$ cat config.mk
export PLATFORM = ihp-sg13g2
export DESIGN_NAME = irq_ctrl
export DESIGN_NICKNAME = d
export VERILOG_FILES = /design/src/rtl/irq_pkg.sv /design/src/rtl/irq_ctrl_sync_edge.sv /design/src/rtl/irq_ctrl.sv
export SDC_FILE = /design/constraint.sdc
export NUM_CORES = 1
export LEC_CHECK = 0
export BUFFER_PORTS_ARGS = -buffer_cell sg13g2_buf_2
export CAP_MARGIN = 20
export CORE_AREA = 24 24 97 100
export CTS_CLUSTER_DIAMETER = 150
export DETAILED_ROUTE_END_ITERATION = 12
export DIE_AREA = 0 0 121 124
export PLACE_DENSITY = 0.84
export SLEW_MARGIN = 5
export SYNTH_ARGS = -nofsm -noshare
export SYNTH_HDL_FRONTEND = slang
export SYNTH_SLANG_ARGS = --single-unit
$ cat constraint.sdc
create_clock -name clk -period 1.3 [get_ports clk]
set_input_delay 0.065 -clock clk [delete_from_list [all_inputs] [get_ports clk]]
set_output_delay 0.065 -clock clk [all_outputs]
set_load 0.005 [all_outputs]
$ cat src/rtl/irq_pkg.sv
// rtl/irq_pkg.sv - shared register map, field widths and priority helper for irq_ctrl
package irq_pkg;

    typedef enum logic [1:0] {
        REG_PENDING = 2'd0,
        REG_ENABLE  = 2'd1,
        REG_CAUSE   = 2'd2,
        REG_COUNT   = 2'd3
    } reg_addr_e;

    localparam int CAUSE_VALID_BIT = 31;
    localparam int COUNT_W         = 8;
    localparam int IRQ_ID_W        = 4;
    localparam int N_SRC_MAX       = 16;

    // Scanning downward leaves the lowest set index, i.e. the highest priority.
    function automatic logic [IRQ_ID_W-1:0] lowest_set(input logic [N_SRC_MAX-1:0] v);
        logic [IRQ_ID_W-1:0] id;
        id = '0;
        for (int i = N_SRC_MAX - 1; i >= 0; i--) begin
            if (v[i]) begin
                id = IRQ_ID_W'(i);
            end
        end
        return id;
    endfunction

endpackage

$ cat src/rtl/irq_ctrl_sync_edge.sv
// rtl/irq_ctrl_sync_edge.sv - 2-flop synchronizer plus previous-value flop, emits a rise pulse
module sync_edge (
    input  logic i_clk,
    input  logic i_reset,
    input  logic i_d,
    output logic o_rise
);

    logic r_sync1;
    logic r_sync2;
    logic r_prev;

    always_ff @(posedge i_clk or posedge i_reset) begin
        if (i_reset) begin
            r_sync1 <= 1'b0;
            r_sync2 <= 1'b0;
            r_prev  <= 1'b0;
        end else begin
            r_sync1 <= i_d;
            r_sync2 <= r_sync1;
            r_prev  <= r_sync2;
        end
    end

    assign o_rise = r_sync2 & ~r_prev;

endmodule

$ cat src/rtl/irq_ctrl.sv
// rtl/irq_ctrl.sv - sticky edge-captured interrupt controller with enable mask, cause and edge counter
module irq_ctrl
    import irq_pkg::*;
#(
    parameter int N_SRC = 4
) (
    input  logic                clk,
    input  logic                reset,
    input  logic [N_SRC-1:0]    src,
    input  logic                we,
    input  logic [1:0]          a,
    input  logic [31:0]         wd,
    output logic [31:0]         rd,
    output logic                irq,
    output logic [IRQ_ID_W-1:0] irq_id
);

    localparam logic [COUNT_W-1:0] COUNT_MAX = '1;

    logic [N_SRC-1:0]     w_rise;
    logic [N_SRC-1:0]     w_clr;
    logic [N_SRC-1:0]     w_active;
    logic [N_SRC_MAX-1:0] w_active_ext;
    logic                 w_unused;

    logic [N_SRC-1:0]     r_pending;
    logic [N_SRC-1:0]     r_enable;
    logic [COUNT_W-1:0]   r_count;

    for (genvar g = 0; g < N_SRC; g++) begin : g_src
        sync_edge u_sync (
            .i_clk   (clk),
            .i_reset (reset),
            .i_d     (src[g]),
            .o_rise  (w_rise[g])
        );
    end

    assign w_clr    = (we && a == REG_PENDING) ? wd[N_SRC-1:0] : '0;
    assign w_unused = ^wd[31:N_SRC];

    // OR-ing the rise after the clear lets a fresh edge survive a same-cycle W1C.
    always_ff @(posedge clk or posedge reset) begin
        if (reset) begin
            r_pending <= '0;
            r_enable  <= '0;
            r_count   <= '0;
        end else begin
            r_pending <= (r_pending & ~w_clr) | w_rise;
            if (we && a == REG_ENABLE) begin
                r_enable <= wd[N_SRC-1:0];
            end
            if (we && a == REG_COUNT) begin
                r_count <= '0;
            end else if ((|w_rise) && r_count != COUNT_MAX) begin
                r_count <= r_count + 1'b1;
            end
        end
    end

    assign w_active = r_pending & r_enable;

    always_comb begin
        w_active_ext              = '0;
        w_active_ext[N_SRC-1:0]   = w_active;
    end

    assign irq    = |w_active;
    assign irq_id = lowest_set(w_active_ext);

    always_comb begin
        rd = '0;
        case (reg_addr_e'(a))
            REG_PENDING: rd[N_SRC-1:0] = r_pending;
            REG_ENABLE:  rd[N_SRC-1:0] = r_enable;
            REG_CAUSE: begin
                rd[CAUSE_VALID_BIT]  = irq;
                rd[IRQ_ID_W-1:0]     = irq_id;
            end
            REG_COUNT:   rd[COUNT_W-1:0] = r_count;
            default:     rd = '0;
        endcase
    end

endmodule

== Yosys cells after proc, flatten, opt, wreduce, memory -nomap -nowiden ==
Cells that the tools add are included.
Operators by class
  $add $sub $neg: 1
  equal/unequal tests: 4
  multiplexer cells: 10
  bitwise operators: 12
  reduce and logical (&&, ||, !) cells: 8
Operator list (number)
  $mux 4: 5
  $mux 8: 2
  $pmux 4 s4: 1
  $add 8x1->8 const B: 1
  $and 4x4->4: 2
  $ne 8x8->1 const B: 1
  $reduce_or 4->1: 2
  $and 1x1->1: 4
  $eq 2x2->1 const B: 2
  $logic_and 1x1->1: 4
  $not 1->1: 4
  $not 4->4: 1
  $or 4x4->4: 1
  $eq 2x1->1 const B: 1
  $logic_not 2->1: 1
  $mux 2: 1
  $reduce_bool 2->1: 1
  $mux 1: 1
Word-level totals
  bits in registers: 28
  output and inout port bits: 37

== Logic depth before layout (Yosys ltp) ==
Gate-level depths: netlist of the first run.
  depth after elaboration: 6
  depth in mapped cells: 7
  gate-level depth less buffers: 4

== Hierarchy ==
Synthesis of the first run repeated with hierarchy kept, for this count alone.
Unflattened totals
  cell total of the unflattened synthesis: 141
  area total of the unflattened synthesis: 2501.9 µm²
By module, submodules not included
  irq_ctrl: instances 1, cells each 121, area each 1841.4 µm², sequential area each 783.8 µm²
  sync_edge: instances 4, cells each 5, area each 165.1 µm², sequential area each 147.0 µm²

== Least setup slack after synthesis of the first run ==
OpenSTA, ideal clock, no wires.
  path kind: flip-flop to flip-flop
  start point: register g_src[3].u_sync.r_sync2
  end point: register r_count[5]
  arrival time: 0.742 ns
  required time: 1.178 ns
  path slack: 0.436 ns
  cell stages (with the launch flop): 6
  buffers on the path: 1
  period minus slack after synthesis: 0.864 ns
  path through: dfrbpq_1 -> nor2b_2 -> or4_1 -> buf_8 -> nand3_1 -> mux2_1
On the way
  cells in the longest elaborated chain, start to end: 4
RTL lines
  from (decl): RTL line irq_ctrl_sync_edge.sv:10  | logic r_sync2;
  from (signal assigned): RTL line irq_ctrl_sync_edge.sv:20  | r_sync2 <= r_sync1;
  $and 1x1->1: RTL line irq_ctrl_sync_edge.sv:25  | assign o_rise = r_sync2 & ~r_prev;
  $reduce_or 4->1: RTL line irq_ctrl.sv:55  | end else if ((|w_rise) && r_count != COUNT_MAX) begin
  $logic_and 1x1->1: RTL line irq_ctrl.sv:55
  $reduce_bool 2->1 (no line)
  to (signal assigned): RTL line irq_ctrl.sv:56  | r_count <= r_count + 1'b1;
  to (decl): RTL line irq_ctrl.sv:28  | logic [COUNT_W-1:0] r_count;
Every way passes these cells.
A chain may end at the register's enable or synchronous reset.

== Final worst setup path of the first run ==
  start point: register r_pending[0]
  end point: output rd[1]
On the way
  cells in the longest elaborated chain, start to end: 3
RTL lines
  from (decl): RTL line irq_ctrl.sv:26  | logic [N_SRC-1:0] r_pending;
  from (signal assigned): RTL line irq_ctrl.sv:49  | r_pending <= (r_pending & ~w_clr) | w_rise;
  $and 4x4->4: RTL line irq_ctrl.sv:61  | assign w_active = r_pending & r_enable;
  $mux 4: RTL line irq_pkg.sv:21  | if (v[i]) begin
  $pmux 4 s4: RTL line irq_ctrl.sv:73  | case (reg_addr_e'(a))
  to (decl): RTL line irq_ctrl.sv:13  | output logic [31:0] rd,
Every way passes these cells.

==> results.txt, run 1 <==
----------------------------------------------------
[Setup path]
  Cell depth of the worst flop-to-flop path ... 5
  Register-to-register setup slack ... 0.30 ns
  Kind of start point of the critical path ... flip-flop
  Data required time of the critical path ... 1.24 ns
  RR Endpoint ... r_count[3]
  Worst Setup Path Type ... flip-flop to output port
  Worst reg2reg startpoint ... g_src[0].u_sync.r_sync2
  Crit path capture type ... output port
  Data arrival, critical path ... 0.98 ns
  Largest fanout of any net on the critical path ... 4

[Logic synthesis]
  Summed instance area of the synthesized netlist ... 2590 sq um
  Top_reg_cell synth ... sg13g2_dfrbpq_1
  Share of the yosys chip area belonging to registers ... 53.0%
  Leading post-synthesis cells by cell area ... sg13g2_dfrbpq_1 53%, sg13g2_buf_1 7.0%, sg13g2_mux2_1 4.9%
  Cell count after synthesis ... 140
  Yosys top cell area share ... 53.0%
  Cell type contributing the most total cell area after synthesis ... sg13g2_dfrbpq_1
  Synthesized area per cell ... 18.5 sq um
  Seq cells post-synth ... 28
  Warnings from Yosys ... 1
  Distinct cell type count after synthesis ... 27

[Clock tree]
  CTS tree ... done
  CTS clk-pin slew, worst paths ... 0.05 ns
  Number of buffers added by the clock tree synthesis step ... 5
  Number of gates resized after CTS ... 0
  Max H-tree Level ... 2
  Total clock sinks ... 28
  Clock tree root buffer cell ... sg13g2_buf_4
  Clock latency on the worst-skew pair ... 0.20 ns
  Deepest clock path buffer count ... 2

[Run]
  Number of maximum-capacitance violations ... 0

[Power]
  Switching power ... 0.000390 W
  Net switching fraction of the power ... 19.7%
  Flop pwr share ... 70.1%
  Static Leak ... 163 nW
  Pwr Total ... 0.00198 W
  Max rail drop VDD ... 6.46 mV
  Internal ... 0.00159 W
  Comb pwr share ... 14.4%
  Power Dens Cells ... 692 nW/um^2
  Share of power burned in the clock network ... 15.5%

[Timing]
  Final-report hold violation count ... 0
  Number of max-slew violations in the final report ... 0
  Pins over their fanout limit ... 0
  Setup Total Neg Slack ... 0 ns
  Fmax ... 0.956 GHz
  Worst slew pin tran ... 0.288 ns
  RSZ-0062 raised after global routing ... no
  Worst max-slew margin expressed relative to the limit ... 88.5%
  Final setup vio count ... 0
  Final Skew ... 0.00649 ns
  Period utilisation layout ... 80.5%
  Min Tclk post-route ... 1.05 ns

[Detailed routing]
  Drt first pass iters ... 4
  Aggregate routed wire length ... 4570 um
  Post-route DRC violation count ... 0
  DR iter-0 viols ... 47
  Via count of the routed design ... 1013
  Routed WL per cell ... 26.2 um
  Number of vias per cell ... 5.82
  Number of nets with antenna violations after routing ... 0

[Run status]
  Run status ... completed

[Global route]
  Largest net degree at the start of global routing ... 9
  Initial antenna violation count ... 0
  Number of global-route vias before repair ... 1064
  Leftover overflow at the end of global routing ... 0
  Wire length of the first global-routing pass ... 7030 um
  Overall routing resource usage ... 4.28%

[Finish]
  Count of nets after finishing ... 217
  Number of fillers in the final layout ... 292
  Final Util ... 54.5%
  Synthesis-to-layout area growth ... 10.4%
  Diodes inserted ... 0
  Share of cells above drive strength 1 ... 19.0%
  Seq. cell area ... 1370 sq um
  Multi-input gate area ... 858 sq um

[Floorplanning]
  Starting density of the core ... 49.4%
  Die outline width ... 121 um
  Site row count ... 19
  Ports placed on the boundary ... 78
  Well-Tap Cells ... 0
  Floorplan die area ... 15000 sq um
  Placeable core region ... 5240 sq um
  Height of the chip ... 124 um

[Worst hold path]
  Hold path cells ... 2
  HP Start ... we
  Path class of the lowest-slack min-delay path ... input port to flip-flop
  Endpoint with the worst hold slack ... r_count[1]

[Placement]
  Final Wtd Congestion ... 0.527
  DPL Wire Length ... 3780 um
  Quantity of I/O buffers inserted on ports ... 24

----------------------------------------------------
## final cells by class
class	count	share of cell area [%]
multi-input combinational	74	30.1
timing repair buffer	35	11.7
tie	25	6.35
inverter	7	1.33
sequential	28	48.0
clock buffer	5	2.54
## layout by cell type, fill, tap and decap left out
cell                  netlist  layout
sg13g2_dfrbpq_1            28      28
sg13g2_nor2_1               4       4
sg13g2_a21o_1               4       4
sg13g2_and4_1               1       1
sg13g2_tielo                1      25
sg13g2_buf_2                0      24
sg13g2_a22oi_1              5       5
sg13g2_mux2_1               7       7
sg13g2_nand2_1              8       8
sg13g2_nor2b_2              4       4
sg13g2_nand3_1              3       3
sg13g2_buf_1               25       7
sg13g2_a21oi_1              6       6
sg13g2_a221oi_1             4       4
sg13g2_dlygate4sd3_1        0       4
sg13g2_nand3b_1             1       1
sg13g2_nor3_1               6       6
sg13g2_nand2b_1             2       2
sg13g2_inv_1                7       7
sg13g2_and2_1               8       8
sg13g2_or4_1                1       1
sg13g2_nor4_1               2       2
sg13g2_nand4_1              3       3
sg13g2_mux4_1               2       2
sg13g2_buf_4                1       5
sg13g2_and3_1               1       1
sg13g2_nor2b_1              2       2
## registers in the layout, indices dropped and copies added, names as in the netlist
signal                count
r_count                   8
g_src.u_sync.r_prev       4
g_src.u_sync.r_sync1      4
g_src.u_sync.r_sync2      4
r_enable                  4
r_pending                 4
## power groups by stage
| stage | registers, W | logic [W] | clock network [W] |
|---|---|---|---|
| 6_report | 0.00139 | 0.000285 | 0.000306 |
| 3_5_place_dp | 0.00140 | 0.000273 | 0 |
| 3_3_place_gp | 0.00139 | 0.000260 | 0 |
| 5_1_grt | 0.00140 | 0.000318 | 0.000341 |
| 2_1_floorplan | 0.00137 | 0.000214 | 0 |
| 4_1_cts | 0.00139 | 0.000282 | 0.000312 |
## logic make-up (layout without fill, tap and decap cells)
| logic type | Yosys count | count (layout) | synth area share (%) |
|---|---|---|---|
| buf+inv | 37 | 47 | 13.5 |
| mux | 9 | 9 | 7.85 |
| simple gates | 46 | 46 | 16.9 |
| other cells | 1 | 25 | 0.281 |
| compound gates | 19 | 19 | 8.41 |
| flops | 28 | 28 | 53.0 |
## cells in the mapped netlist (2+ instances only)
master            n
sg13g2_a221oi_1   4
sg13g2_dfrbpq_1  28
sg13g2_and2_1     8
sg13g2_buf_8      3
sg13g2_nor2b_1    2
sg13g2_a21o_1     4
sg13g2_inv_1      7
sg13g2_nor2b_2    4
sg13g2_nand3_1    3
sg13g2_nor4_1     2
sg13g2_mux4_1     2
sg13g2_nor2_1     4
sg13g2_a22oi_1    5
sg13g2_nand2_1    8
sg13g2_nor3_1     6
sg13g2_nand4_1    3
sg13g2_buf_1     25
sg13g2_nand2b_1   2
sg13g2_a21oi_1    6
sg13g2_mux2_1     7
## worst max-delay path, cell delays in order (launching register included)
cell and delay [ns]:
sg13g2_dfrbpq_1 0.21, sg13g2_a22oi_1 0.14, sg13g2_nor2b_1 0.16, sg13g2_mux4_1 0.20, sg13g2_buf_2 0.08
## worst max path at each step
stage | start | end | cells after the start
floorplan | g_src[3].u_sync.r_sync2 | r_count[5] | 5
global placement | g_src[0].u_sync.r_sync2 | r_count[3] | 5
detailed placement | g_src[0].u_sync.r_sync2 | r_count[3] | 5
CTS | r_pending[1] | rd[1] | 4
global route | r_pending[1] | rd[1] | 4
finish | r_pending[0] | rd[1] | 4
## per-stage QoR
step | worst slack (ns) | hold slack [ns] | cells | cell area [sq um]
finish | 0.254 | 0.0616 | 174 | 2860
global route | 0.172 | 0.0612 | 174 | 2860
global placement | 0.367 | 0.156 | 165 | 2720
detailed placement | 0.314 | 0.156 | 165 | 2720
floorplan | 0.436 | 0.0972 | 164 | 2760
CTS | 0.238 | 0.0514 | 174 | 2860
## metal layers
layer   part of all wire, %  track usage (%)  wire [um]
Metal2                   49             9.84       2220
Metal5                    0                0          0
Metal3                   48             7.48       2210
Metal4                  2.9                0        131
## what timing repair did
action                                 in CTS  in global routing
endpoints found under the hold margin       4                  0
hold buffers                                4                  0
setup endpoints to repair                   0                  0
setup buffers                               0                  0
(Power assumes the default switching activity.)
==> inputs of run 2 (changes only) <==
--- a/config.mk
+++ b/config.mk
@@ -5,13 +5,14 @@
 export SDC_FILE = /design/constraint.sdc
 export NUM_CORES = 1
 export LEC_CHECK = 0
+export ABC_AREA = 1
 export BUFFER_PORTS_ARGS = -buffer_cell sg13g2_buf_2
 export CAP_MARGIN = 20
-export CORE_AREA = 24 24 97 100
+export CORE_AREA = 24 24 99 102
 export CTS_CLUSTER_DIAMETER = 150
 export DETAILED_ROUTE_END_ITERATION = 12
-export DIE_AREA = 0 0 121 124
-export PLACE_DENSITY = 0.84
+export DIE_AREA = 0 0 123 126
+export PLACE_DENSITY = 0.8
 export SLEW_MARGIN = 5
 export SYNTH_ARGS = -nofsm -noshare
 export SYNTH_HDL_FRONTEND = slang
==> constraint.sdc (replaced) <==
create_clock -name clk -period 1 [get_ports clk]
set_input_delay 0.05 -clock clk [delete_from_list [all_inputs] [get_ports clk]]
set_output_delay 0.05 -clock clk [all_outputs]
set_load 0.005 [all_outputs]
==> results.txt, run 2 <==
----------------------------------------------------
[Run status]
  Run status ... completed

[Finish]
  Register bank with the most flops ... r_count
  Count of nets after finishing ... 270
  Highest-count cells in the layout ignoring fill and taps ... 44 x sg13g2_nand2_1, 25 x sg13g2_tielo, 25 x sg13g2_buf_2
  Synthesis-to-layout area growth ... 20.5%
  Final Util ... 57.1%
  Seq. cell area ... 1380 sq um
  Multi-input gate area ... 900 sq um
  Non-filler instance count after layout ... 230
  Diodes inserted ... 0
  Most frequent standard cell in the layout excluding fill and tap cells ... sg13g2_nand2_1
  Share of cells above drive strength 1 ... 17.4%
  Number of fillers in the final layout ... 310
  Number of flip-flops in the largest register ... 8

[Clock tree]
  Total clock sinks ... 28
  CTS tree ... done
  Clock latency on the worst-skew pair ... 0.19 ns
  Max H-tree Level ... 2
  Number of buffers added by the clock tree synthesis step ... 5
  Deepest clock path buffer count ... 2
  CTS clk-pin slew, worst paths ... 0.05 ns
  Clock tree root buffer cell ... sg13g2_buf_4

[Setup path]
  Cell with the biggest individual delay on the critical path ... sg13g2_dfrbpq_1
  Crit path capture type ... flip-flop
  Kind of start point of the critical path ... flip-flop
  Stage delay of the slowest cell on the critical path ... 0.19 ns
  Data required time of the critical path ... 1.07 ns
  Largest fanout of any net on the critical path ... 6
  Worst Setup Path Type ... flip-flop to flip-flop
  Critical Path, Cell by Cell ... nand3_1 > nor3_2 > nand4_1 > buf_2 > nand3_1 > nand2_1
  Data arrival, critical path ... 1.06 ns
  Cell occurring most often along the worst timing path ... sg13g2_nand3_1

[Timing]
  Pins over their fanout limit ... 0
  Number of max-slew violations in the final report ... 0
  Worst max-slew margin expressed relative to the limit ... 91.1%
  Final setup vio count ... 0
  Period utilisation layout ... 99.2%
  RSZ-0062 raised after global routing ... yes
  Final-report hold violation count ... 0
  Fmax ... 1.01 GHz
  Min Tclk post-route ... 0.992 ns
  Final Skew ... 0.00370 ns
  Worst slew pin tran ... 0.224 ns

[Logic synthesis]
  Seq cells post-synth ... 28
  Leading post-synthesis cells by cell area ... sg13g2_dfrbpq_1 54%, sg13g2_nand2_1 13%, sg13g2_buf_1 7.4%
  Cell count after synthesis ... 177
  Yosys top cell area share ... 53.8%
  Share of the yosys chip area belonging to registers ... 53.8%
  Synth cell count leaders ... 45 x sg13g2_nand2_1, 28 x sg13g2_dfrbpq_1, 26 x sg13g2_buf_1, 17 x sg13g2_inv_1, 13 x sg13g2_nor2_1
  Distinct cell type count after synthesis ... 19
  Synthesized area per cell ... 14.4 sq um
  Cell type contributing the most total cell area after synthesis ... sg13g2_dfrbpq_1
  Warnings from Yosys ... 1
  Top_reg_cell synth ... sg13g2_dfrbpq_1
  Dominant cell by count in the synthesized netlist ... sg13g2_nand2_1
  Summed instance area of the synthesized netlist ... 2550 sq um

[Detailed routing]
  Post-route DRC violation count ... 0
  Via count of the routed design ... 1122
  Routed WL per cell ... 20.0 um
  Drt first pass iters ... 4
  DR iter-0 viols ... 61
  Number of nets with antenna violations after routing ... 0
  Aggregate routed wire length ... 4590 um
  Number of vias per cell ... 4.88

[Placement]
  Quantity of I/O buffers inserted on ports ... 24
  Cell Count Post-Placement ... 217
  DPL Wire Length ... 3830 um
  Final Wtd Congestion ... 0.538

[Floorplanning]
  Floorplan die area ... 15500 sq um
  Site row count ... 19
  Height of the chip ... 126 um
  Placeable core region ... 5380 sq um
  Well-Tap Cells ... 0
  Die outline width ... 123 um
  Ports placed on the boundary ... 78
  Starting density of the core ... 47.4%

[Power]
  Static Leak ... 157 nW
  Pwr Total ... 0.00256 W
  Power Dens Cells ... 833 nW/um^2
  Max rail drop VDD ... 4.85 mV

[Global route]
  Largest net degree at the start of global routing ... 9
  Wire length of the first global-routing pass ... 7030 um
  Overall routing resource usage ... 4.05%
  Number of global-route vias before repair ... 1168
  Leftover overflow at the end of global routing ... 0
  Initial antenna violation count ... 0

[Worst hold path]
  Path class of the lowest-slack min-delay path ... input port to flip-flop

[Run]
  Number of maximum-capacitance violations ... 0

----------------------------------------------------
==> run 2: kinds of logic after synthesis <==
kind of cell           share of synthesized area [%]
AND/OR/NAND/NOR                                 28.8
buffers and inverters                           11.0
flip-flops                                      53.8
XOR/XNOR                                        1.14
other                                          0.285
AO/OA/AOI/OAI                                   4.91
==> run 2: power breakdown <==
group	total (W)	switching (W)	internal (W)
sequential	0.00170	0.0000464	0.00166
clock	0.000438	0.000220	0.000218
combinational	0.000417	0.000229	0.000188
total	0.00256	0.000495	0.00206
==> run 2: worst max-delay path: cells and delay by family, from the launching register on <==
kind                   cells  cell delay (ns)
DFF                        1             0.19
and+or+nand+nor            5             0.54
buffers and inverters      1             0.15
==> run 2: final timing paths <==
check / start / end / slack, ns / cells after the start
setup / recovery: r_count[2] / r_count[2] / 0.008 / 6
hold / removal: wd[3] / r_enable[3] / 0.05 / 3
setup reg to reg: r_count[2] / r_count[2] / 0.008 / 6
hold reg to reg: g_src[0].u_sync.r_sync1 / g_src[0].u_sync.r_sync2 / 0.19 / 0
max in group asynchronous: reset / r_pending[0] / 0.54 / 3
min in group asynchronous: reset / g_src[0].u_sync.r_prev / 0.16 / 2
==> run 2: repair_timing <==
action | in CTS | in global routing
hold endpoints to repair | 4 | 0
endpoints found under the setup margin | 7 | 9
hold buffers | 4 | 0
pin swaps | 2 | 7
setup buffers | 0 | 1
gates resized for setup | 1 | 6
==> run 2: layer usage <==
layer   GRT usage, %  routed length, um  share of wire (%)  up-vias
Metal3          6.88               2050                 45       10
Metal4             0                 62                1.4        0
Metal1             -                  -                  -      645
Metal5             0                  0                  0        -
Metal2          9.66               2480                 54      467
==> run 2: stage by stage <==
stage	cell area, sq um	worst slack [ns]	hold slack, ns	TNS, ns
detailed placement	2890	-0.0149	0.142	-0.0204
global route	3070	-0.0762	0.0471	-0.489
floorplan	2730	-0.109	0.0822	-0.654
finish	3070	0.00842	0.0504	0
global placement	2890	0.0262	0.141	0
CTS	3050	0.0188	0.0457	0
==> run 2: cell type report <==
type | instances | area share [%]
inverter | 17 | 3.01
multi-input combinational | 105 | 29.3
tie | 25 | 5.91
sequential | 28 | 44.9
clock buffer | 8 | 3.07
timing repair buffer | 47 | 13.8
==> inputs of run 3 (changes only) <==
--- a/config.mk
+++ b/config.mk
@@ -12,6 +12,7 @@
 export CTS_CLUSTER_DIAMETER = 150
 export DETAILED_ROUTE_END_ITERATION = 12
 export DIE_AREA = 0 0 123 126
+export GPL_TIMING_DRIVEN = 0
 export PLACE_DENSITY = 0.8
 export SLEW_MARGIN = 5
 export SYNTH_ARGS = -nofsm -noshare
==> results.txt, run 3 (synthesis results as in run 2) <==
----------------------------------------------------
[Floorplanning]
  Site row count ... 19
  Height of the chip ... 126 um
  Ports placed on the boundary ... 78
  Starting density of the core ... 47.4%
  Placeable core region ... 5380 sq um
  Floorplan die area ... 15500 sq um
  Die outline width ... 123 um
  Well-Tap Cells ... 0

[Setup path]
  Worst reg2reg startpoint ... r_count[1]
  RR Endpoint ... r_count[2]
  Data arrival, critical path ... 1.17 ns
  Data required time of the critical path ... 1.08 ns
  Register-to-register setup slack ... -0.09 ns
  Largest fanout of any net on the critical path ... 6
  Kind of start point of the critical path ... flip-flop
  Worst Setup Path Type ... flip-flop to flip-flop
  Crit path capture type ... flip-flop
  Cell depth of the worst flop-to-flop path ... 6

[Timing]
  RSZ-0062 raised after global routing ... yes
  Number of max-slew violations in the final report ... 0
  Final Worst Setup Slack ... -0.0930 ns
  Period utilisation layout ... 109%
  Min Tclk post-route ... 1.09 ns
  Pins over their fanout limit ... 0
  Worst slew pin tran ... 0.226 ns
  Worst max-slew margin expressed relative to the limit ... 91.0%
  Final setup vio count ... 8
  Final-layout worst hold slack ... 0.0454 ns
  Fmax ... 0.915 GHz
  Final Skew ... 0.00360 ns
  Final-report hold violation count ... 0

[Global route]
  Largest net degree at the start of global routing ... 9
  Overall routing resource usage ... 4.46%
  Number of global-route vias before repair ... 1231
  Wire length of the first global-routing pass ... 7700 um
  Leftover overflow at the end of global routing ... 0
  Initial antenna violation count ... 0

[Clock tree]
  CTS tree ... done
  CTS clk-pin slew, worst paths ... 0.05 ns
  Clock latency on the worst-skew pair ... 0.19 ns
  Deepest clock path buffer count ... 2
  Max H-tree Level ... 2
  Total clock sinks ... 28
  Number of buffers added by the clock tree synthesis step ... 5
  Clock tree root buffer cell ... sg13g2_buf_4

[Run status]
  Run status ... complete, but fails checks
  Violated checks ... setup timing

[Finish]
  Synthesis-to-layout area growth ... 27.8%
  Highest-count cells in the layout ignoring fill and taps ... 44 x sg13g2_buf_1, 43 x sg13g2_nand2_1, 26 x sg13g2_buf_2
  Register bank with the most flops ... r_count
  Number of flip-flops in the largest register ... 8
  Number of fillers in the final layout ... 306
  Share of cells above drive strength 1 ... 16.9%
  Diodes inserted ... 0
  Most frequent standard cell in the layout excluding fill and tap cells ... sg13g2_buf_1
  Count of nets after finishing ... 294

[Worst hold path]
  Endpoint with the worst hold slack ... r_enable[0]
  Hold path cells ... 3
  HP Start ... wd[0]
  Path class of the lowest-slack min-delay path ... input port to flip-flop

[Power]
  Static Leak ... 147 nW
  Power Dens Cells ... 793 nW/um^2
  Max rail drop VDD ... 4.09 mV

[Run]
  Number of maximum-capacitance violations ... 0

[Detailed routing]
  Number of nets with antenna violations after routing ... 0
  Drt first pass iters ... 4
  DR iter-0 viols ... 59
  Aggregate routed wire length ... 4960 um
  Number of vias per cell ... 4.84
  Post-route DRC violation count ... 0
  Via count of the routed design ... 1229
  Routed WL per cell ... 19.5 um

[Placement]
  Quantity of I/O buffers inserted on ports ... 24
  Final Wtd Congestion ... 0.537
  Setup Slack @ Placement ... -0.338 ns
  DPL Wire Length ... 3970 um

----------------------------------------------------
==> run 3: worst max path at each step <==
| stage | start | cells after the start | slack, ns | to |
|---|---|---|---|---|
| floorplan | r_count[0] | 6 | -0.11 | r_count[3] |
| finish | r_count[1] | 6 | -0.09 | r_count[2] |
| global placement | r_count[0] | 6 | -0.32 | r_count[5] |
| detailed placement | r_count[0] | 6 | -0.34 | r_count[5] |
| global route | r_count[1] | 6 | -0.19 | r_count[5] |
| CTS | r_count[1] | 6 | 0.004 | r_count[5] |
==> run 3: routing by layer <==
layer	global-route usage, %	wire length, um	part of all wire (%)	up-vias
Metal2	11.3	2740	55	507
Metal1	-	-	-	697
Metal5	0	0	0	-
Metal4	0.0903	95	1.9	0
Metal3	7.06	2130	43	25
==> run 3: layout make-up <==
type	count	area, sq um	area share, %
plain buffers	26	189	5.79
tie cells	25	181	5.57
inverters	17	92.5	2.84
flip-flops and latches	28	1380	42.3
repair buffers	45	410	12.6
clock buffers	8	94.3	2.90
multi-input cells	105	913	28.0
==> run 3: power breakdown <==
| part | switching (W) | internal (W) |
|---|---|---|
| Sequential | 0.0000559 | 0.00166 |
| Combinational | 0.000235 | 0.000195 |
| Clock | 0.000222 | 0.000218 |
| Total | 0.000512 | 0.00207 |
==> run 3: worst max-delay path: stages, from the launching register on <==
cell             delay, ns
sg13g2_dfrbpq_2       0.20
sg13g2_nand3_1        0.16
sg13g2_nor3_2         0.16
sg13g2_nand4_1        0.20
sg13g2_nand2_2        0.12
sg13g2_nand3_1        0.09
sg13g2_nand2_1        0.05
==> run 3: metrics by stage <==
step	std cells	power [W]	util [%]	area [sq um]	TNS, ns
6_report	254	0.00258	60.6	3260	-0.569
5_1_grt	254	0.00271	60.6	3260	-1.25
4_1_cts	254	0.00258	60.2	3240	0
3_5_place_dp	232	0.00210	55.7	3000	-2.11
3_3_place_gp	225	0.00209	54.8	2940	-1.92
2_1_floorplan	201	0.00197	-	2730	-0.654
==> run 3: timing repair <==
item	in CTS	in global routing
setup buffers	10	1
gates resized for setup	3	6
pin swaps	4	4
endpoints found under the setup margin	8	10
endpoints found under the hold margin	4	0
hold buffers	4	0
